$ cat src/rtl/fetch_unit.sv
// Instruction fetch unit: a fetch PC feeding a 2-entry {pc, instr} queue
// toward decode, with redirect handling, EBREAK halt and sticky fault
// reporting for misaligned redirects and out-of-range fetches.
module fetch_unit #(
    parameter logic [63:0] RESET_PC   = 64'h0,
    parameter int          IMEM_BYTES = 4096
) (
    input  logic        clk,
    input  logic        rst_n,
    output logic [63:0] imem_pc,
    input  logic [31:0] imem_instr,
    input  logic        redirect_valid,
    input  logic [63:0] redirect_pc,
    output logic        out_valid,
    input  logic        out_ready,
    output logic [31:0] out_instr,
    output logic [63:0] out_pc,
    output logic        halted,
    output logic [1:0]  err_code
);

    localparam logic [63:0] IMEM_LIMIT = 64'(IMEM_BYTES);
    localparam logic [31:0] EBREAK     = 32'h0010_0073;
    localparam int          DEPTH      = 2;

    typedef enum logic [1:0] {
        ST_RUN   = 2'd0,
        ST_HALT  = 2'd1,
        ST_ERROR = 2'd2
    } state_t;

    state_t      state_reg, state_next;
    logic [63:0] fetch_pc_reg;
    logic [1:0]  count_reg;
    logic        rd_ptr_reg;
    logic        wr_ptr_reg;
    logic [1:0]  err_reg;
    logic [63:0] q_pc_reg    [DEPTH];
    logic [31:0] q_instr_reg [DEPTH];

    logic redir;
    logic redir_ok;
    logic redir_bad;
    logic in_range;
    logic pop;
    logic push;
    logic fetch_fault;

    // Redirects are dead once faulted; everything else derives from them.
    always_comb begin
        redir       = redirect_valid && (state_reg != ST_ERROR);
        redir_ok    = redir && (redirect_pc[1:0] == 2'b00);
        redir_bad   = redir && (redirect_pc[1:0] != 2'b00);
        in_range    = fetch_pc_reg < IMEM_LIMIT;
        pop         = (count_reg != 2'd0) && out_ready && !redir;
        push        = (state_reg == ST_RUN) && !redir && in_range &&
                      ((count_reg != 2'd2) || pop);
        fetch_fault = (state_reg == ST_RUN) && !redir && !in_range;
    end

    // State register.
    always_ff @(posedge clk or negedge rst_n) begin
        if (!rst_n) begin
            state_reg <= ST_RUN;
        end else begin
            state_reg <= state_next;
        end
    end

    // Next state: redirect outranks fetch faults and the EBREAK halt.
    always_comb begin
        state_next = state_reg;
        if (redir_bad) begin
            state_next = ST_ERROR;
        end else if (redir_ok) begin
            state_next = ST_RUN;
        end else if (fetch_fault) begin
            state_next = ST_ERROR;
        end else if (push && (imem_instr == EBREAK)) begin
            state_next = ST_HALT;
        end
    end

    // Fetch PC: loaded by an aligned redirect, otherwise advances per push.
    always_ff @(posedge clk or negedge rst_n) begin
        if (!rst_n) begin
            fetch_pc_reg <= RESET_PC;
        end else if (redir_ok) begin
            fetch_pc_reg <= redirect_pc;
        end else if (push) begin
            fetch_pc_reg <= fetch_pc_reg + 64'd4;
        end
    end

    // Queue pointers and occupancy; any accepted redirect empties the queue.
    always_ff @(posedge clk or negedge rst_n) begin
        if (!rst_n) begin
            count_reg  <= 2'd0;
            rd_ptr_reg <= 1'b0;
            wr_ptr_reg <= 1'b0;
        end else if (redir) begin
            count_reg  <= 2'd0;
            rd_ptr_reg <= 1'b0;
            wr_ptr_reg <= 1'b0;
        end else begin
            if (push) begin
                wr_ptr_reg <= ~wr_ptr_reg;
            end
            if (pop) begin
                rd_ptr_reg <= ~rd_ptr_reg;
            end
            if (push && !pop) begin
                count_reg <= count_reg + 2'd1;
            end else if (pop && !push) begin
                count_reg <= count_reg - 2'd1;
            end
        end
    end

    // Queue storage, one slot per entry; cleared so outputs read 0 in reset.
    genvar gi;
    generate
        for (gi = 0; gi < DEPTH; gi++) begin : g_entry
            // Capture the fetched word when this slot is the tail.
            always_ff @(posedge clk or negedge rst_n) begin
                if (!rst_n) begin
                    q_pc_reg[gi]    <= 64'd0;
                    q_instr_reg[gi] <= 32'd0;
                end else if (push && (wr_ptr_reg == 1'(gi))) begin
                    q_pc_reg[gi]    <= fetch_pc_reg;
                    q_instr_reg[gi] <= imem_instr;
                end
            end
        end
    endgenerate

    // Sticky fault code: only the first fault is recorded.
    always_ff @(posedge clk or negedge rst_n) begin
        if (!rst_n) begin
            err_reg <= 2'b00;
        end else if (err_reg == 2'b00) begin
            if (redir_bad) begin
                err_reg <= 2'b01;
            end else if (fetch_fault) begin
                err_reg <= 2'b10;
            end
        end
    end

    assign imem_pc   = fetch_pc_reg;
    assign out_valid = (count_reg != 2'd0);
    assign out_pc    = q_pc_reg[rd_ptr_reg];
    assign out_instr = q_instr_reg[rd_ptr_reg];
    assign halted    = (state_reg == ST_HALT) && (count_reg == 2'd0);
    assign err_code  = err_reg;

endmodule

$ cat config.mk
export PLATFORM = asap7
export DESIGN_NAME = fetch_unit
export DESIGN_NICKNAME = d
export VERILOG_FILES = /design/src/rtl/fetch_unit.sv
export SDC_FILE = /design/constraint.sdc
export NUM_CORES = 1
export LEC_CHECK = 0
export BUFFER_PORTS_ARGS = -buffer_cell BUFx3_ASAP7_75t_R
export CAP_MARGIN = 0
export CORE_MARGIN = 1
export CORE_UTILIZATION = 47
export CORNER = TC
export DETAILED_ROUTE_END_ITERATION = 10
export PLACE_DENSITY_LB_ADDON = 0.3
export REMOVE_ABC_BUFFERS = 1
export SLEW_MARGIN = 20
export SYNTH_ARGS = -nofsm -noshare
export SYNTH_HDL_FRONTEND = slang
export SYNTH_SLANG_ARGS = --single-unit
$ cat constraint.sdc
# times in ps, capacitances in fF
create_clock -name clk -period 400 [get_ports clk]
set_input_delay 40 -clock clk [delete_from_list [all_inputs] [get_ports clk]]
set_output_delay 40 -clock clk [all_outputs]
set_load 2 [all_outputs]
$ cat asap7_excerpts/config.mk
# Some lines of asap7/config.mk
# The design's config.mk overrides what is set with ?=.
export DONT_USE_CELLS          = *x1p*_ASAP7* *xp*_ASAP7*
export DONT_USE_CELLS          += SDF* ICG*
export PLACE_DENSITY ?= 0.60
export MIN_ROUTING_LAYER       ?= M2
export MIN_CLK_ROUTING_LAYER   ?= M4
export MAX_ROUTING_LAYER       ?= M7
$ cat asap7_excerpts/tech.lef
# Some lines of asap7/lef/asap7_tech_1x_201209.lef
LAYER M1
  TYPE ROUTING ;
  DIRECTION VERTICAL ;
  PITCH 0.036 ;
  WIDTH 0.018 ;
END M1
LAYER M2
  TYPE ROUTING ;
  DIRECTION HORIZONTAL ;
  WIDTH 0.018 ;
  PITCH 0.045 0.036 ;
END M2
LAYER M3
  TYPE ROUTING ;
  DIRECTION VERTICAL ;
  PITCH 0.036 ;
  WIDTH 0.018 ;
END M3
LAYER M4
  TYPE ROUTING ;
  DIRECTION HORIZONTAL ;
  PITCH 0.048 ;
  WIDTH 0.024 ;
END M4
LAYER M5
  TYPE ROUTING ;
  DIRECTION VERTICAL ;
  PITCH 0.048 ;
  WIDTH 0.024 ;
END M5
LAYER M6
  TYPE ROUTING ;
  DIRECTION HORIZONTAL ;
  PITCH 0.064 ;
  WIDTH 0.032 ;
END M6
LAYER M7
  TYPE ROUTING ;
  DIRECTION VERTICAL ;
  PITCH 0.064 ;
  WIDTH 0.032 ;
  TYPE ROUTING ;
  DIRECTION VERTICAL ;
END M7
# Some lines of asap7/lef/asap7sc7p5t_28_R_1x_220121a.lef
SITE asap7sc7p5t
  CLASS CORE ;
  SIZE 0.054 BY 0.270 ;
END asap7sc7p5t
$ cat asap7_excerpts/setRC.tcl
# Some lines of asap7/setRC.tcl
# kohm/um and fF/um, for estimates until the routed wires are extracted.
set_layer_rc -layer M2 -resistance 4.62311E-02 -capacitance 1.84542E-01
set_layer_rc -layer M3 -resistance 3.63251E-02 -capacitance 1.53955E-01
set_layer_rc -layer M4 -resistance 2.03083E-02 -capacitance 1.89434E-01
set_layer_rc -layer M5 -resistance 1.93005E-02 -capacitance 1.71593E-01
set_layer_rc -layer M6 -resistance 1.18619E-02 -capacitance 1.76146E-01
set_layer_rc -layer M7 -resistance 1.25311E-02 -capacitance 1.47030E-01
set_wire_rc -signal -resistance 3.23151E-02 -capacitance 1.73323E-01
set_wire_rc -clock -resistance 5.13971E-02 -capacitance 1.44549E-01
$ cat asap7_excerpts/cells.lib
/* Excerpt of the cell library that the flow read, with its values unchanged. Cells: for some kinds
   of gate, the type with the most instances after synthesis of the first run. It also covers part
   of the worst setup path after synthesis of the first run. Delay tables are given for some arcs of
   that path. The other tables are samples, cut to their first index points. All files have the
   units and conditions of the first. Other cells, attributes and tables are omitted. */
/* asap7/lib/NLDM/asap7sc7p5t_INVBUF_RVT_TT_nldm_220122.lib.gz */
library (asap7sc7p5t_INVBUF_RVT_TT_nldm_211120) {
  delay_model : table_lookup;
  capacitive_load_unit (1,ff);
  leakage_power_unit : "1pW";
  time_unit : "1ps";
  voltage_unit : "1V";
  nom_temperature : 25;
  nom_voltage : 0.7;
  operating_conditions (PVT_0P7V_25C) {
    process : 1;
    temperature : 25;
    voltage : 0.7;
  }
  lu_table_template (delay_template_7x7_x1) {
    variable_1 : input_net_transition;
    variable_2 : total_output_net_capacitance;
  }
  cell (BUFx3_ASAP7_75t_R) {
    area : 0.08748;
    pin (Y) {
      direction : output;
      function : "A";
      max_capacitance : 92.16;
      timing () {
        related_pin : "A";
        timing_sense : positive_unate;
        timing_type : combinational;
        cell_fall (delay_template_7x7_x1) {
          index_1 ("5, 10, 20, 40, 80, 160, 320");
          index_2 ("1.44, 2.88, 5.76, 11.52, 23.04, 46.08, 92.16");
          values ( \
            "16.6395, 18.8667, 22.6254, 29.2754, 41.9648, 67.0208, 116.975", \
            "18.3329, 20.5664, 24.3236, 30.9962, 43.6936, 68.7655, 118.733", \
            "22.0225, 24.2364, 27.9728, 34.4761, 47.1618, 72.2073, 122.171", \
            "28.2286, 30.5576, 34.4179, 41.1153, 53.6814, 78.6843, 128.637", \
            "36.802, 39.3076, 43.3931, 50.3196, 63.009, 88.0221, 137.98", \
            "48.5232, 51.374, 55.7983, 62.9923, 75.8811, 100.929, 150.946", \
            "64.3952, 67.6884, 72.6856, 80.5673, 93.6845, 118.575, 168.232" \
          );
        }
      }
    }
    pin (A) {
      direction : input;
      capacitance : 0.62959;
      rise_capacitance : 0.62959;
      fall_capacitance : 0.629566;
    }
  }
  cell (INVx1_ASAP7_75t_R) {
    area : 0.04374;
    leakage_power () {
      value : 51.1588;
    }
    pin (Y) {
      direction : output;
      function : "!A";
      max_capacitance : 46.08;
    }
    pin (A) {
      direction : input;
      capacitance : 0.619928;
      rise_capacitance : 0.619928;
      fall_capacitance : 0.619647;
    }
  }
}
/* asap7/lib/NLDM/asap7sc7p5t_OA_RVT_TT_nldm_211120.lib.gz */
library (asap7sc7p5t_OA_RVT_TT_nldm_211120) {
  cell (OA21x2_ASAP7_75t_R) {
    area : 0.10206;
    leakage_power () {
      value : 177.822;
    }
    pin (Y) {
      direction : output;
      function : "(A1 * B) + (A2 * B)";
      max_capacitance : 92.16;
    }
    pin (A1) {
      direction : input;
      capacitance : 0.554684;
      rise_capacitance : 0.547145;
      fall_capacitance : 0.554684;
    }
    pin (A2) {
      direction : input;
      capacitance : 0.584891;
      rise_capacitance : 0.583924;
      fall_capacitance : 0.584891;
    }
    pin (B) {
      direction : input;
      capacitance : 0.572654;
      rise_capacitance : 0.572654;
      fall_capacitance : 0.565111;
    }
  }
}
/* asap7/lib/NLDM/asap7sc7p5t_SEQ_RVT_TT_nldm_220123.lib */
library (asap7sc7p5t_SEQ_RVT_TT_nldm_220123) {
  power_lut_template (passive_power_template_7x1) {
    variable_1 : input_transition_time;
  }
  cell (DFFASRHQNx1_ASAP7_75t_R) {
    area : 0.37908;
    leakage_power () {
      value : 288.555;
    }
    pin (QN) {
      direction : output;
      function : "IQN";
      max_capacitance : 46.08;
    }
    pin (CLK) {
      direction : input;
      capacitance : 0.462899;
      rise_capacitance : 0.462899;
      fall_capacitance : 0.461096;
      internal_power () {
        when : "(!D * !RESETN * !SETN * !QN)";
        rise_power (passive_power_template_7x1) {
          index_1 ("5, 10");
          values ( \
            "0.267014, 0.264108" \
          );
        }
      }
    }
    pin (D) {
      direction : input;
      capacitance : 0.561679;
      rise_capacitance : 0.561679;
      fall_capacitance : 0.558755;
    }
    pin (RESETN) {
      direction : input;
      capacitance : 0.73979;
      rise_capacitance : 0.73979;
      fall_capacitance : 0.737324;
    }
    pin (SETN) {
      direction : input;
      capacitance : 1.07945;
      rise_capacitance : 1.07724;
      fall_capacitance : 1.07945;
    }
    ff (IQN,IQNN) {
      clear : "!SETN";
      clocked_on : "CLK";
      next_state : "!D";
      preset : "!RESETN";
    }
  }
}
/* asap7/lib/NLDM/asap7sc7p5t_SIMPLE_RVT_TT_nldm_211120.lib.gz */
library (asap7sc7p5t_SIMPLE_RVT_TT_nldm_211120) {
  lu_table_template (delay_template_7x7_x1) {
    variable_1 : input_net_transition;
    variable_2 : total_output_net_capacitance;
  }
  cell (AND3x1_ASAP7_75t_R) {
    area : 0.08748;
    leakage_power () {
      value : 100.76;
    }
    pin (Y) {
      direction : output;
      function : "(A * B * C)";
      max_capacitance : 46.08;
    }
    pin (A) {
      direction : input;
      capacitance : 0.589755;
      rise_capacitance : 0.589102;
      fall_capacitance : 0.589755;
    }
    pin (B) {
      direction : input;
      capacitance : 0.553015;
      rise_capacitance : 0.553015;
      fall_capacitance : 0.541101;
    }
    pin (C) {
      direction : input;
      capacitance : 0.55229;
      rise_capacitance : 0.55229;
      fall_capacitance : 0.539277;
    }
  }
  cell (AND4x1_ASAP7_75t_R) {
    area : 0.10206;
    pin (Y) {
      direction : output;
      function : "(A * B * C * D)";
      max_capacitance : 46.08;
      timing () {
        related_pin : "D";
        timing_sense : positive_unate;
        timing_type : combinational;
        cell_rise (delay_template_7x7_x1) {
          index_1 ("5, 10, 20, 40, 80, 160, 320");
          index_2 ("0.72, 1.44, 2.88, 5.76, 11.52, 23.04, 46.08");
          values ( \
            "29.5886, 33.749, 40.7354, 53.0173, 76.1411, 121.677, 212.504", \
            "30.4969, 34.6569, 41.6379, 53.9234, 77.0467, 122.586, 213.414", \
            "32.0554, 36.2086, 43.1849, 55.4628, 78.6047, 124.145, 214.974", \
            "34.6562, 38.8643, 45.865, 58.1706, 81.3226, 126.866, 217.701", \
            "38.5655, 42.8539, 50.0161, 62.5208, 85.8363, 131.424, 222.226", \
            "44.3207, 48.7929, 56.1568, 68.806, 92.2608, 138.17, 229.015", \
            "52.2976, 57.1565, 64.9363, 77.9742, 101.703, 147.589, 238.849" \
          );
        }
      }
    }
    pin (A) {
      direction : input;
      capacitance : 0.59462;
      rise_capacitance : 0.593463;
      fall_capacitance : 0.59462;
    }
    pin (B) {
      direction : input;
      capacitance : 0.552521;
      rise_capacitance : 0.552521;
      fall_capacitance : 0.541169;
    }
    pin (C) {
      direction : input;
      capacitance : 0.549304;
      rise_capacitance : 0.549304;
      fall_capacitance : 0.53609;
    }
    pin (D) {
      direction : input;
      capacitance : 0.567779;
      rise_capacitance : 0.567779;
      fall_capacitance : 0.554802;
    }
  }
  cell (NAND2x1_ASAP7_75t_R) {
    area : 0.08748;
    leakage_power () {
      value : 91.2355;
    }
    pin (Y) {
      direction : output;
      function : "(!A) + (!B)";
      max_capacitance : 46.08;
      timing () {
        related_pin : "B";
        timing_sense : negative_unate;
        timing_type : combinational;
        cell_rise (delay_template_7x7_x1) {
          index_1 ("5, 10, 20, 40, 80, 160, 320");
          index_2 ("0.72, 1.44, 2.88, 5.76, 11.52, 23.04, 46.08");
          values ( \
            "8.419, 11.4826, 17.3441, 28.825, 51.5979, 97.0323, 187.847", \
            "10.162, 13.1686, 19.0423, 30.5922, 53.3917, 98.8044, 189.635", \
            "13.3084, 16.7799, 22.6515, 34.1504, 57.0868, 102.469, 193.251", \
            "17.7759, 22.5123, 29.8862, 41.8162, 64.6018, 110.272, 200.694", \
            "24.1527, 30.6965, 40.686, 55.8825, 79.3889, 124.63, 215.237", \
            "33.4962, 42.2914, 56.0224, 77.1194, 108.249, 155.287, 246.146", \
            "47.5216, 58.9688, 78.0247, 106.629, 149.89, 212.137, 307.112" \
          );
        }
      }
    }
    pin (A) {
      direction : input;
      capacitance : 0.990183;
      rise_capacitance : 0.990183;
      fall_capacitance : 0.953971;
    }
    pin (B) {
      direction : input;
      capacitance : 0.990331;
      rise_capacitance : 0.988843;
      fall_capacitance : 0.990331;
    }
  }
}
Word-level counts from Yosys, hierarchy flattened
Cells that the tools add are included.

Reductions and logical operators: 33. Bitwise logic cells: 3. Equality and inequality tests: 4. $lt $le $gt $ge: 2. Multiplexer cells: 21. $add $sub $neg: 3.

Operator list (count): $mux 64 (5); $mux 32 (3); $add 64x3->64 const B (1); $lt 64x13->1 const B (1); $eq 32x21->1 const B (1); $mux 2 (9); $logic_and 1x1->1 (15); $reduce_bool 2->1 (6); $logic_not 2->1 (4); $logic_not 1->1 (4); $mux 1 (4); $ne 2x2->1 const B (2); $reduce_bool 4->1 (1); $reduce_bool 3->1 (1); $add 2x1->2 const B (1); $eq 2x1->1 const B (1); $ge 2x2->1 const B (1); $not 1->1 (2); $not 1->2 (1); $reduce_and 2->1 (1); $sub 2x1->2 const B (1); $logic_or 1x1->1 (1).

Output and inout bits: 164. Flip-flop bits (word level): 264. Input bits: 100.

Depth between registers and ports, before layout
Gate-level depths: netlist of the first run.

Depth after elaboration: 11. Gate-level depth with buffers: 8. Depth with buffers taken out: 6.

Worst setup path after synthesis of the first run
Ideal clock, no wire load.

Kind: reg2reg. Start: register fetch_pc_reg[61] (netlist: imem_pc[61]). End: register q_instr_reg[38] (netlist bit). Slack: 87.8 ps. Setup time: 18.8 ps. Stages on the path, launching flop included: 9. Arrival time: 293.3 ps. Buffers on the path: 2. Cells stage by stage: DFFASRHQNx1 > AND4x1 > AND5x1 > NAND3x1 > OR5x1 > BUFx3 > BUFx6f > NAND2x1 > OA21x2.

Longest elaborated chain between the ends: 4.

RTL lines: from (decl) (RTL line 33) `logic [63:0] fetch_pc_reg;`; from (signal assigned) (RTL line 89) `fetch_pc_reg <= redirect_pc;`; from (signal assigned) (RTL line 91) `fetch_pc_reg <= fetch_pc_reg + 64'd4;`; $lt 64x13->1 (RTL line 54) `in_range = fetch_pc_reg < IMEM_LIMIT;`; $logic_and 1x1->1 (2 in a row) (RTL line 56) `push = (state_reg == ST_RUN) && !redir && in_range &&`; $logic_and 1x1->1 (RTL line 129) `end else if (push && (wr_ptr_reg == 1'(gi))) begin`; to (signal, indexed assignment) (RTL line 131) `q_instr_reg[gi] <= imem_instr;`; to (decl) (RTL line 39) `logic [31:0] q_instr_reg [DEPTH];`.

No other way between the ends. A chain may end at the register's enable or synchronous reset.

Worst setup path in the final report of the first run
Start: register fetch_pc_reg[41] (netlist: imem_pc[41]). End: register q_instr_reg[61] (netlist bit).

The elaborated chain is that of the path after synthesis.

The excerpt's cells in the synthesized netlist of the first run
Instances and area: DFFASRHQNx1 (count 258, area of all instances 97.803 µm²); NAND2x1 (count 191, area of all instances 16.709 µm²); OA21x2 (count 181, area of all instances 18.473 µm²); INVx1 (count 167, area of all instances 7.305 µm²); AND3x1 (count 69, area of all instances 6.036 µm²); AND4x1 (count 24, area of all instances 2.449 µm²); BUFx3 (count 11, area of all instances 0.962 µm²); types not in the excerpt (25) (count 308, area of all instances 28.169 µm²); total (count 1209, area of all instances 177.905 µm²).

Worst setup path after synthesis of the first run, arc by arc
Ideal clock, no wire load.

Kind: reg2reg. Clock arrival at the launching flip-flop: 0.0 ps.

Arc by arc: DFFASRHQNx1 (pins CLK to QN, edge in and out rise to rise, input transition 0.0 ps, fanout 3, load 1.76 fF, arc delay 56.6 ps, output arrival 56.6 ps); AND4x1 (pins D to Y, edge in and out rise to rise, input transition 29.2 ps, fanout 1, load 0.51 fF, arc delay 32.0 ps, output arrival 88.6 ps); AND5x1 (pins E to Y, edge in and out rise to rise, input transition 13.0 ps, fanout 1, load 1.26 fF, arc delay 43.7 ps, output arrival 132.3 ps); NAND3x1 (pins B to Y, edge in and out rise to fall, input transition 21.4 ps, fanout 3, load 1.49 fF, arc delay 14.5 ps, output arrival 146.8 ps); OR5x1 (pins D to Y, edge in and out fall to fall, input transition 17.5 ps, fanout 3, load 1.70 fF, arc delay 53.2 ps, output arrival 200.0 ps); BUFx3 (pins A to Y, edge in and out fall to fall, input transition 23.4 ps, fanout 10, load 8.50 fF, arc delay 32.2 ps, output arrival 232.1 ps); BUFx6f (pins A to Y, edge in and out fall to fall, input transition 23.6 ps, fanout 10, load 9.90 fF, arc delay 27.3 ps, output arrival 259.5 ps); NAND2x1 (pins B to Y, edge in and out fall to rise, input transition 16.2 ps, fanout 1, load 0.57 fF, arc delay 11.4 ps, output arrival 270.9 ps); OA21x2 (pins B to Y, edge in and out rise to rise, input transition 17.6 ps, fanout 1, load 0.56 fF, arc delay 22.5 ps, output arrival 293.3 ps).

Arrival time: 293.3 ps. Data required time: 381.2 ps. Slack: 87.8 ps.

==> impl_metrics.toml, run 1 <==
[cells_and_area]
syn2layout_area_growth_pct = 37.3
drive_above_1_share_pct = 44.4
nets = 2122
multi_input_area_um2 = 66.9
seq_area_um2 = 97.8
final_area_um2 = 244
largest_reg_flops = 124
nFillCells = 1788
final_common_cell = "BUFx2"
final_cell_mix = "BUFx2, BUFx3, DFFASRHQNx1, TIEHIx1, NAND2x1"
antennaDiodeCount = 0

[timing]
maxSlewViolCount = 0
hold_viol_final = 0
setup_viol = 0
rsz0062_at_grt = "false"
clock_skew_ps = 9.45
clock.fmax_ghz = 2.52
max-slew-margin-rel_pct = 46.3
worst_slack_ps = 3.32
fin_crit_ps = 397
fin_crit_sh_pct = 99.2
tightestPinTransition_ps = 172

[worst_setup_path]
crit_required_ps = 482
cp-end-kind = "flop"
r2r-start = "imem_pc[41]"
rr_worst_depth = 8
worstSetupStartpointType = "flop"
r2r_setup_slack_ps = 3
r2r_end = "q_instr_reg[61]"
criticalPathCategory = "flop to flop"
critPathMaxFanout = 64
setup.worst_path.start = "imem_pc[41]"
arrival_ps = 479

[drt]
ant_nets = 0
wl_m3_um = 2030
drcViolationCount = 0
postRouteWirelength_um = 4200
drt_iter0_drc = 322
routed_via_density = 6.41
num_vias = 14000
avgRoutedWirePerCell_um = 1.92
drt-m2-wl_um = 1420
dr.pass1.iters = 4
dr_wl_m4_um = 616

[synth]
async_flop_share_pct = 100
yosysSeqAreaShare_pct = 55.0
synthesis.area_um2 = 178
synth_cell_types = 32
synth_ff_type = "DFFASRHQNx1"
synth_cells = 1209
synth-seq-cells = 258
ys_warn_count = 1
syn_avg_cell_area_um2 = 0.147

[floorplan]
dieArea_um2 = 460
coreArea_um2 = 372
dieWidth_um = 21.5
rows = 71
io_pins = 264
initial_core_util_pct = 47.9
die_h_um = 21.5

[global_routing]
gr-usage-all-layers_pct = 10.9
grt_pass1_wl_um = 6710
gr-total-overflow = 0
grt_max_degree = 78
grt_pass1_vias = 13300

[clock_tree]
tritoncts = "built"
cts_max_level = 1
cts_buffers = 31
cts.sinks = 258
cts_root_buffer = "BUFx4"
clkTransAtPathRegs_ps = 16
cts_buffer_depth = 3
cts_setup_buffers = 0
insertion_delay_ps = 105

[pwr]
p_leak_uw = 0.224
ir_drop_mv = 3.19
power.density_nw_per_um2 = 8320

[worst_hold_path]
hold_class = "input pin to asynchronous set/reset pin"

[place]
dp_hpwl_um = 2690
dp_worst_setup_slack_ps = 50.8
io_buffers = 259
dpl-instance-area_um2 = 213
gp_congestion = 0.562

[run_status]
status = "finished, final reports clean"

[job]
cap_violations = 0
## per-layer routing
layer	share of wire (%)	vias to the layer above	track usage, %
M7	0	-	0
M6	0	0	0
M5	3.2	0	2.20
M4	15	164	4.47
M3	48	1036	22.2
M2	34	7573	24.9
M1	-	5228	-
## critical path: stages, from the launching register on
cell	delay, ps
DFFASRHQNx1	65
AND4x1	35
AND5x1	46
NAND3x1	16
OR5x1	60
BUFx16f	32
NAND2x1	36
OA21x2	28
BUFx2	18
## synthesized netlist by cell type, types with 4 or more instances
library cell | n | share of area [%]
AND2x2 | 59 | 2.9
AO21x1 | 63 | 3.1
NOR2x1 | 61 | 3.0
AND3x1 | 69 | 3.4
AND5x1 | 10 | 0.66
BUFx3 | 11 | 0.54
DFFASRHQNx1 | 258 | 55
OAI21x1 | 6 | 0.39
OR5x1 | 5 | 0.33
AND4x1 | 24 | 1.4
NAND2x1 | 191 | 9.4
INVx1 | 167 | 4.1
AO221x1 | 4 | 0.33
OR4x1 | 5 | 0.29
OR3x1 | 6 | 0.30
OA21x2 | 181 | 10
BUFx2 | 61 | 2.5
## stage by stage
stage	std cells	hold WS, ps	util, %	power (uW)	TNS, ps
floorplan	1392	18.8	-	1120	-72761
global placement	1813	54.1	57.2	1350	0
detailed placement	1813	54.8	57.2	1350	0
CTS	2184	2.66	65.6	2030	0
global route	2184	0.256	65.7	2090	0
finish	2184	2.28	65.7	2030	0
## how the worst max path moves through the flow
stage | endpoint | slack (ps) | cells past startpoint
after global placement | q_instr_reg[13] | 54 | 7
after detailed placement | q_instr_reg[13] | 51 | 7
final | q_instr_reg[61] | 3 | 8
after global routing | out_pc[58] | 3 | 4
after CTS | out_pc[58] | 16 | 4
after floorplan | out_instr[0] | -421 | 1
## power breakdown
group,total (uW),internal [uW],switching [uW]
Sequential,819,740,78.6
Combinational,577,289,288
Clock,634,371,263
Total,2030,1400,630
## cell families after synthesis
logic type,after synthesis,synth area share (%)
other cells,2,0.0492
simple gates,438,22.2
xor+xnor,3,0.270
flops,258,55.0
compound gates,264,15.0
buf+inv,244,7.51
## what timing repair did
action | 4_1_cts | 5_1_grt
hold buffers | 318 | 0
endpoints found under the hold margin | 206 | 0
setup endpoints to repair | 0 | 5
## cell type report
type                            count  area share (%)
Inverter                          167            2.99
Tie cell                          262            4.69
Multi-Input combinational cell    705            27.4
Sequential cell                   258            40.1
Clock inverter                      1          0.0299
Tap cell                          142            1.70
Clock buffer                       52            3.25
Timing Repair Buffer              597            19.9
Note: power is estimated with default switching activity, not from simulation.
==> run 2: changes to the inputs <==
--- a/config.mk
+++ b/config.mk
@@ -11,9 +11,10 @@
 export CORE_UTILIZATION = 47
 export CORNER = TC
 export DETAILED_ROUTE_END_ITERATION = 10
+export HOLD_SLACK_MARGIN = 3.0
 export PLACE_DENSITY_LB_ADDON = 0.3
 export REMOVE_ABC_BUFFERS = 1
-export SLEW_MARGIN = 20
+export SLEW_MARGIN = 40
 export SYNTH_ARGS = -nofsm -noshare
 export SYNTH_HDL_FRONTEND = slang
 export SYNTH_SLANG_ARGS = --single-unit
==> impl_metrics.toml, run 2 (synthesis results as in run 1) <==
[cells_and_area]
final_core_util_pct = 65.8
drive_above_1_share_pct = 44.4
final_common_cell = "BUFx2"
nets = 2125
largest_reg_flops = 124
syn2layout_area_growth_pct = 37.4
antennaDiodeCount = 0
final_cell_mix = "BUFx2, BUFx3, DFFASRHQNx1, TIEHIx1, NAND2x1"
nFillCells = 1784

[timing]
clock.fmax_ghz = 2.50
clock_skew_ps = 10.4
worst_slack_ps = 0.499
setup_tns_ps = 0
fin_crit_sh_pct = 99.9
hold_viol_final = 0
setup_viol = 0
maxSlewViolCount = 0
max-slew-margin-rel_pct = 47.0
rsz0062_at_grt = "false"
fin_crit_ps = 400
tightestPinTransition_ps = 170

[clock_tree]
tritoncts = "built"
cts_setup_buffers = 0
cts.sinks = 258
cts_buffer_depth = 3
insertion_delay_ps = 106
cts_max_level = 1
cts_buffers = 31
cts_root_buffer = "BUFx4"
clkTransAtPathRegs_ps = 15

[pwr]
ir_drop_mv = 3.20
p_leak_uw = 0.224
power.density_nw_per_um2 = 8310

[floorplan]
rows = 71
dieWidth_um = 21.5
dieArea_um2 = 460
die_h_um = 21.5
io_pins = 264
initial_core_util_pct = 47.9
coreArea_um2 = 372

[drt]
routed_via_density = 6.37
ant_nets = 0
drt_iter0_drc = 362
avgRoutedWirePerCell_um = 1.93
num_vias = 13900
drcViolationCount = 0
dr.pass1.iters = 4
postRouteWirelength_um = 4210

[worst_setup_path]
arrival_ps = 481
criticalPathCategory = "flop to flop"
crit_required_ps = 482
critPathMaxFanout = 60
worstSetupStartpointType = "flop"
cp-end-kind = "flop"

[place]
io_buffers = 259
gp_congestion = 0.562
dp_hpwl_um = 2690
dp_worst_setup_slack_ps = 50.8

[worst_hold_path]
hold_class = "input pin to flop"

[global_routing]
gr-usage-all-layers_pct = 10.9
gr-total-overflow = 0
grt_max_degree = 78
grt_pass1_wl_um = 6710
grt_pass1_vias = 13300

[run_status]
status = "finished, final reports clean"

[job]
cap_violations = 0
[run 2: worst paths after layout]
path                           startpoint              to  slack, ps  depth (start not counted)
max                           imem_pc[41]  q_instr_reg[7]        0.5                          8
min                        redirect_pc[4]      imem_pc[4]         10                          5
max reg2reg                   imem_pc[41]  q_instr_reg[7]        0.5                          8
min reg2reg                   err_code[1]     err_code[1]         56                          1
max in group asynchronous           rst_n     imem_pc[29]        307                          6
min in group asynchronous           rst_n    q_pc_reg[99]         18                          6
[run 2: what timing repair did]
item                                   CTS  global route
endpoints found under the hold margin  206             3
hold buffers                           318             3
setup endpoints to repair                0             5
[run 2: final cells by class]
type | instances | area [um^2] | share of cell area [%]
Sequential cell | 258 | 97.8 | 40.0
Multi-Input combinational cell | 705 | 66.9 | 27.4
Timing Repair Buffer | 600 | 48.8 | 20.0
Tie cell | 262 | 11.5 | 4.69
Clock buffer | 52 | 7.95 | 3.25
Inverter | 167 | 7.30 | 2.99
Tap cell | 142 | 4.14 | 1.69
Clock inverter | 1 | 0.0729 | 0.0298
[run 2: report_power, final]
part	internal, uW	total [uW]	leakage (uW)	switching (uW)
Combinational	289	578	0.166	288
Sequential	740	819	0.0470	78.6
Clock	371	635	0.0106	264
[run 2: metal layers]
| layer | GRT usage [%] | vias up | wire length [um] |
|---|---|---|---|
| M4 | 4.50 | 165 | 615 |
| M2 | 24.9 | 7516 | 1420 |
| M3 | 22.2 | 1024 | 2050 |
| M5 | 2.20 | 0 | 132 |
| M7 | 0 | - | 0 |
| M1 | - | 5234 | - |
| M6 | 0 | 0 | 0 |
[run 2: critical path, stage by stage (launching register included)]
cell,delay [ps]
DFFASRHQNx1,65
AND4x1,35
AND5x1,46
NAND3x1,17
OR5x1,58
BUFx6f,32
NAND2x1,34
OA21x2,26
BUFx2,18
[run 2: per-stage QoR]
step	hold slack [ps]	total power [uW]	instances	instance area [um^2]
global placement	54.1	1350	1813	213
floorplan	18.8	1120	1392	183
detailed placement	54.8	1350	1813	213
CTS	3.34	2030	2184	244
global route	3.48	2090	2187	244
finish	10.2	2030	2187	244
==> run 3: changes to the inputs <==
--- a/config.mk
+++ b/config.mk
@@ -7,12 +7,11 @@
 export LEC_CHECK = 0
 export BUFFER_PORTS_ARGS = -buffer_cell BUFx3_ASAP7_75t_R
 export CAP_MARGIN = 0
-export CORE_MARGIN = 1
 export CORE_UTILIZATION = 47
 export CORNER = TC
 export DETAILED_ROUTE_END_ITERATION = 10
 export HOLD_SLACK_MARGIN = 3.0
-export PLACE_DENSITY_LB_ADDON = 0.3
+export PLACE_DENSITY = 0.71
 export REMOVE_ABC_BUFFERS = 1
 export SLEW_MARGIN = 40
 export SYNTH_ARGS = -nofsm -noshare
==> impl_metrics.toml, run 3 (synthesis results as in run 1) <==
[drt]
ant_nets = 0
drt_iter0_drc = 335
routed_via_density = 6.46
avgRoutedWirePerCell_um = 1.98
dr.pass1.iters = 4
postRouteWirelength_um = 4350
num_vias = 14200
drcViolationCount = 0

[place]
dpl-instance-area_um2 = 212
gp_congestion = 0.557
dp_hpwl_um = 2660
dp_worst_setup_slack_ps = 53.6
io_buffers = 259

[floorplan]
io_pins = 264
dieArea_um2 = 460
dieWidth_um = 21.5
coreArea_um2 = 372
die_h_um = 21.5
initial_core_util_pct = 47.9
rows = 71

[pwr]
ir_drop_mv = 3.27
switchingPower_uw = 632
switching_share_pct = 31.4
power_frac_comb_pct = 28.8
p_clk_share_pct = 30.5
p_leak_uw = 0.230
power_uw = 2010
seq_power_share_pct = 40.7
p_int_uw = 1380
power.density_nw_per_um2 = 8170

[timing]
max-slew-margin-rel_pct = 53.5
fin_crit_ps = 389
clock.fmax_ghz = 2.57
worst_slack_ps = 10.9
fin_crit_sh_pct = 97.3
hold_viol_final = 0
setup_viol = 0
maxSlewViolCount = 0
clock_skew_ps = 8.35
setup_tns_ps = 0
tightestPinTransition_ps = 149

[cells_and_area]
final_common_cell = "BUFx2"
nets = 2134
antennaDiodeCount = 0
final_core_util_pct = 66.3
largest_reg_flops = 124
syn2layout_area_growth_pct = 38.5
final_cell_mix = "BUFx2, BUFx3, DFFASRHQNx1, TIEHIx1, OA21x2"
final_area_um2 = 246
nFillCells = 1813
drive_above_1_share_pct = 45.0

[clock_tree]
insertion_delay_ps = 104
cts_max_level = 1
cts_buffer_depth = 3
tritoncts = "built"
cts_root_buffer = "BUFx4"
cts_buffers = 31
clkTransAtPathRegs_ps = 18
cts.sinks = 258

[worst_setup_path]
crit_required_ps = 482
cp-end-kind = "flop"
criticalPathCategory = "flop to flop"
worstSetupStartpointType = "flop"
arrival_ps = 471
path_cells = "AND4x1 -> AND5x1 -> NAND3x1 -> OR5x1 -> BUFx10 -> NAND2x1 -> OA21x2 -> BUFx2"
critPathMaxFanout = 87
crit_path_max_incr_delay_ps = 65
r2r_setup_slack_ps = 11
critPathSlowestCell = "DFFASRHQNx1"

[global_routing]
grt_pass1_wl_um = 6640
gr-usage-all-layers_pct = 10.9
grt_max_degree = 106
gr-total-overflow = 0
grt_pass1_vias = 13100

[job]
cap_violations = 0

[worst_hold_path]
hold_class = "input pin to asynchronous set/reset pin"

[run_status]
status = "finished, final reports clean"
-- run 3: changes by cell type in the layout (fill, tap and decap cells not counted), moves of 2 or more --
| cell | change |
|---|---|
| BUFx4 | +4 |
| NAND2x2 | +8 |
| BUFx2 | -2 |
| NAND2x1 | -8 |
| BUFx16f | +2 |
| BUFx12 | +2 |
-- run 3: layout make-up --
cell class | instances | area (um^2) | share of cell area [%]
flip-flops and latches | 258 | 97.8 | 39.7
multi-input cells | 705 | 67.4 | 27.3
repair buffers | 609 | 50.8 | 20.6
tie cells | 262 | 11.5 | 4.65
clock buffers | 48 | 7.42 | 3.01
inverters | 167 | 7.30 | 2.96
well taps | 142 | 4.14 | 1.68
clock inverters | 2 | 0.146 | 0.0592
-- run 3: layer usage --
layer	wire length (um)	vias to the layer above	share of wire [%]	global-route usage, %
M5	124	0	2.9	2.23
M3	2060	1113	47	21.3
M1	-	5249	-	-
M2	1510	7632	35	25.8
M4	653	163	15	4.43
M7	0	-	0	0
M6	0	0	0	0
-- run 3: final timing paths --
kind	end	from	cells past startpoint
setup / recovery	q_instr_reg[16]	imem_pc[59]	8
setup reg to reg	q_instr_reg[16]	imem_pc[59]	8
max in group asynchronous	q_pc_reg[16]	rst_n	5
hold / removal	q_pc_reg[30]	rst_n	5
min in group clk	q_instr_reg[54]	imem_instr[22]	5
hold reg to reg	err_code[1]	err_code[1]	1
-- run 3: power groups by stage --
stage	logic [uW]	clock network (uW)	registers [uW]
2_1_floorplan	300	0	823
3_3_place_gp	524	0	831
3_5_place_dp	524	0	833
4_1_cts	572	619	818
5_1_grt	607	645	825
6_report	580	614	820
-- run 3: worst max-delay path: cells and delay by family (launching register included) --
kind,cells,cell delay [ps]
AOI/OAI and AO/OA,1,25
DFF,1,65
buffers and inverters,2,58
and+or+nand+nor,5,185
-- run 3: what timing repair did --
action	4_1_cts	5_1_grt
setup buffers	0	3
pin swaps	0	5
cloned	0	6
endpoints found under the hold margin	205	3
hold buffers	318	3
setup endpoints to repair	10	35
-- run 3: stage by stage --
| stage | hold slack [ps] | instances |
|---|---|---|
| final | 6.12 | 2193 |
| after detailed placement | 55.6 | 1812 |
| after floorplan | 18.8 | 1392 |
| after CTS | 3.63 | 2180 |
| after global placement | 56.0 | 1812 |
| after global routing | 3.81 | 2193 |
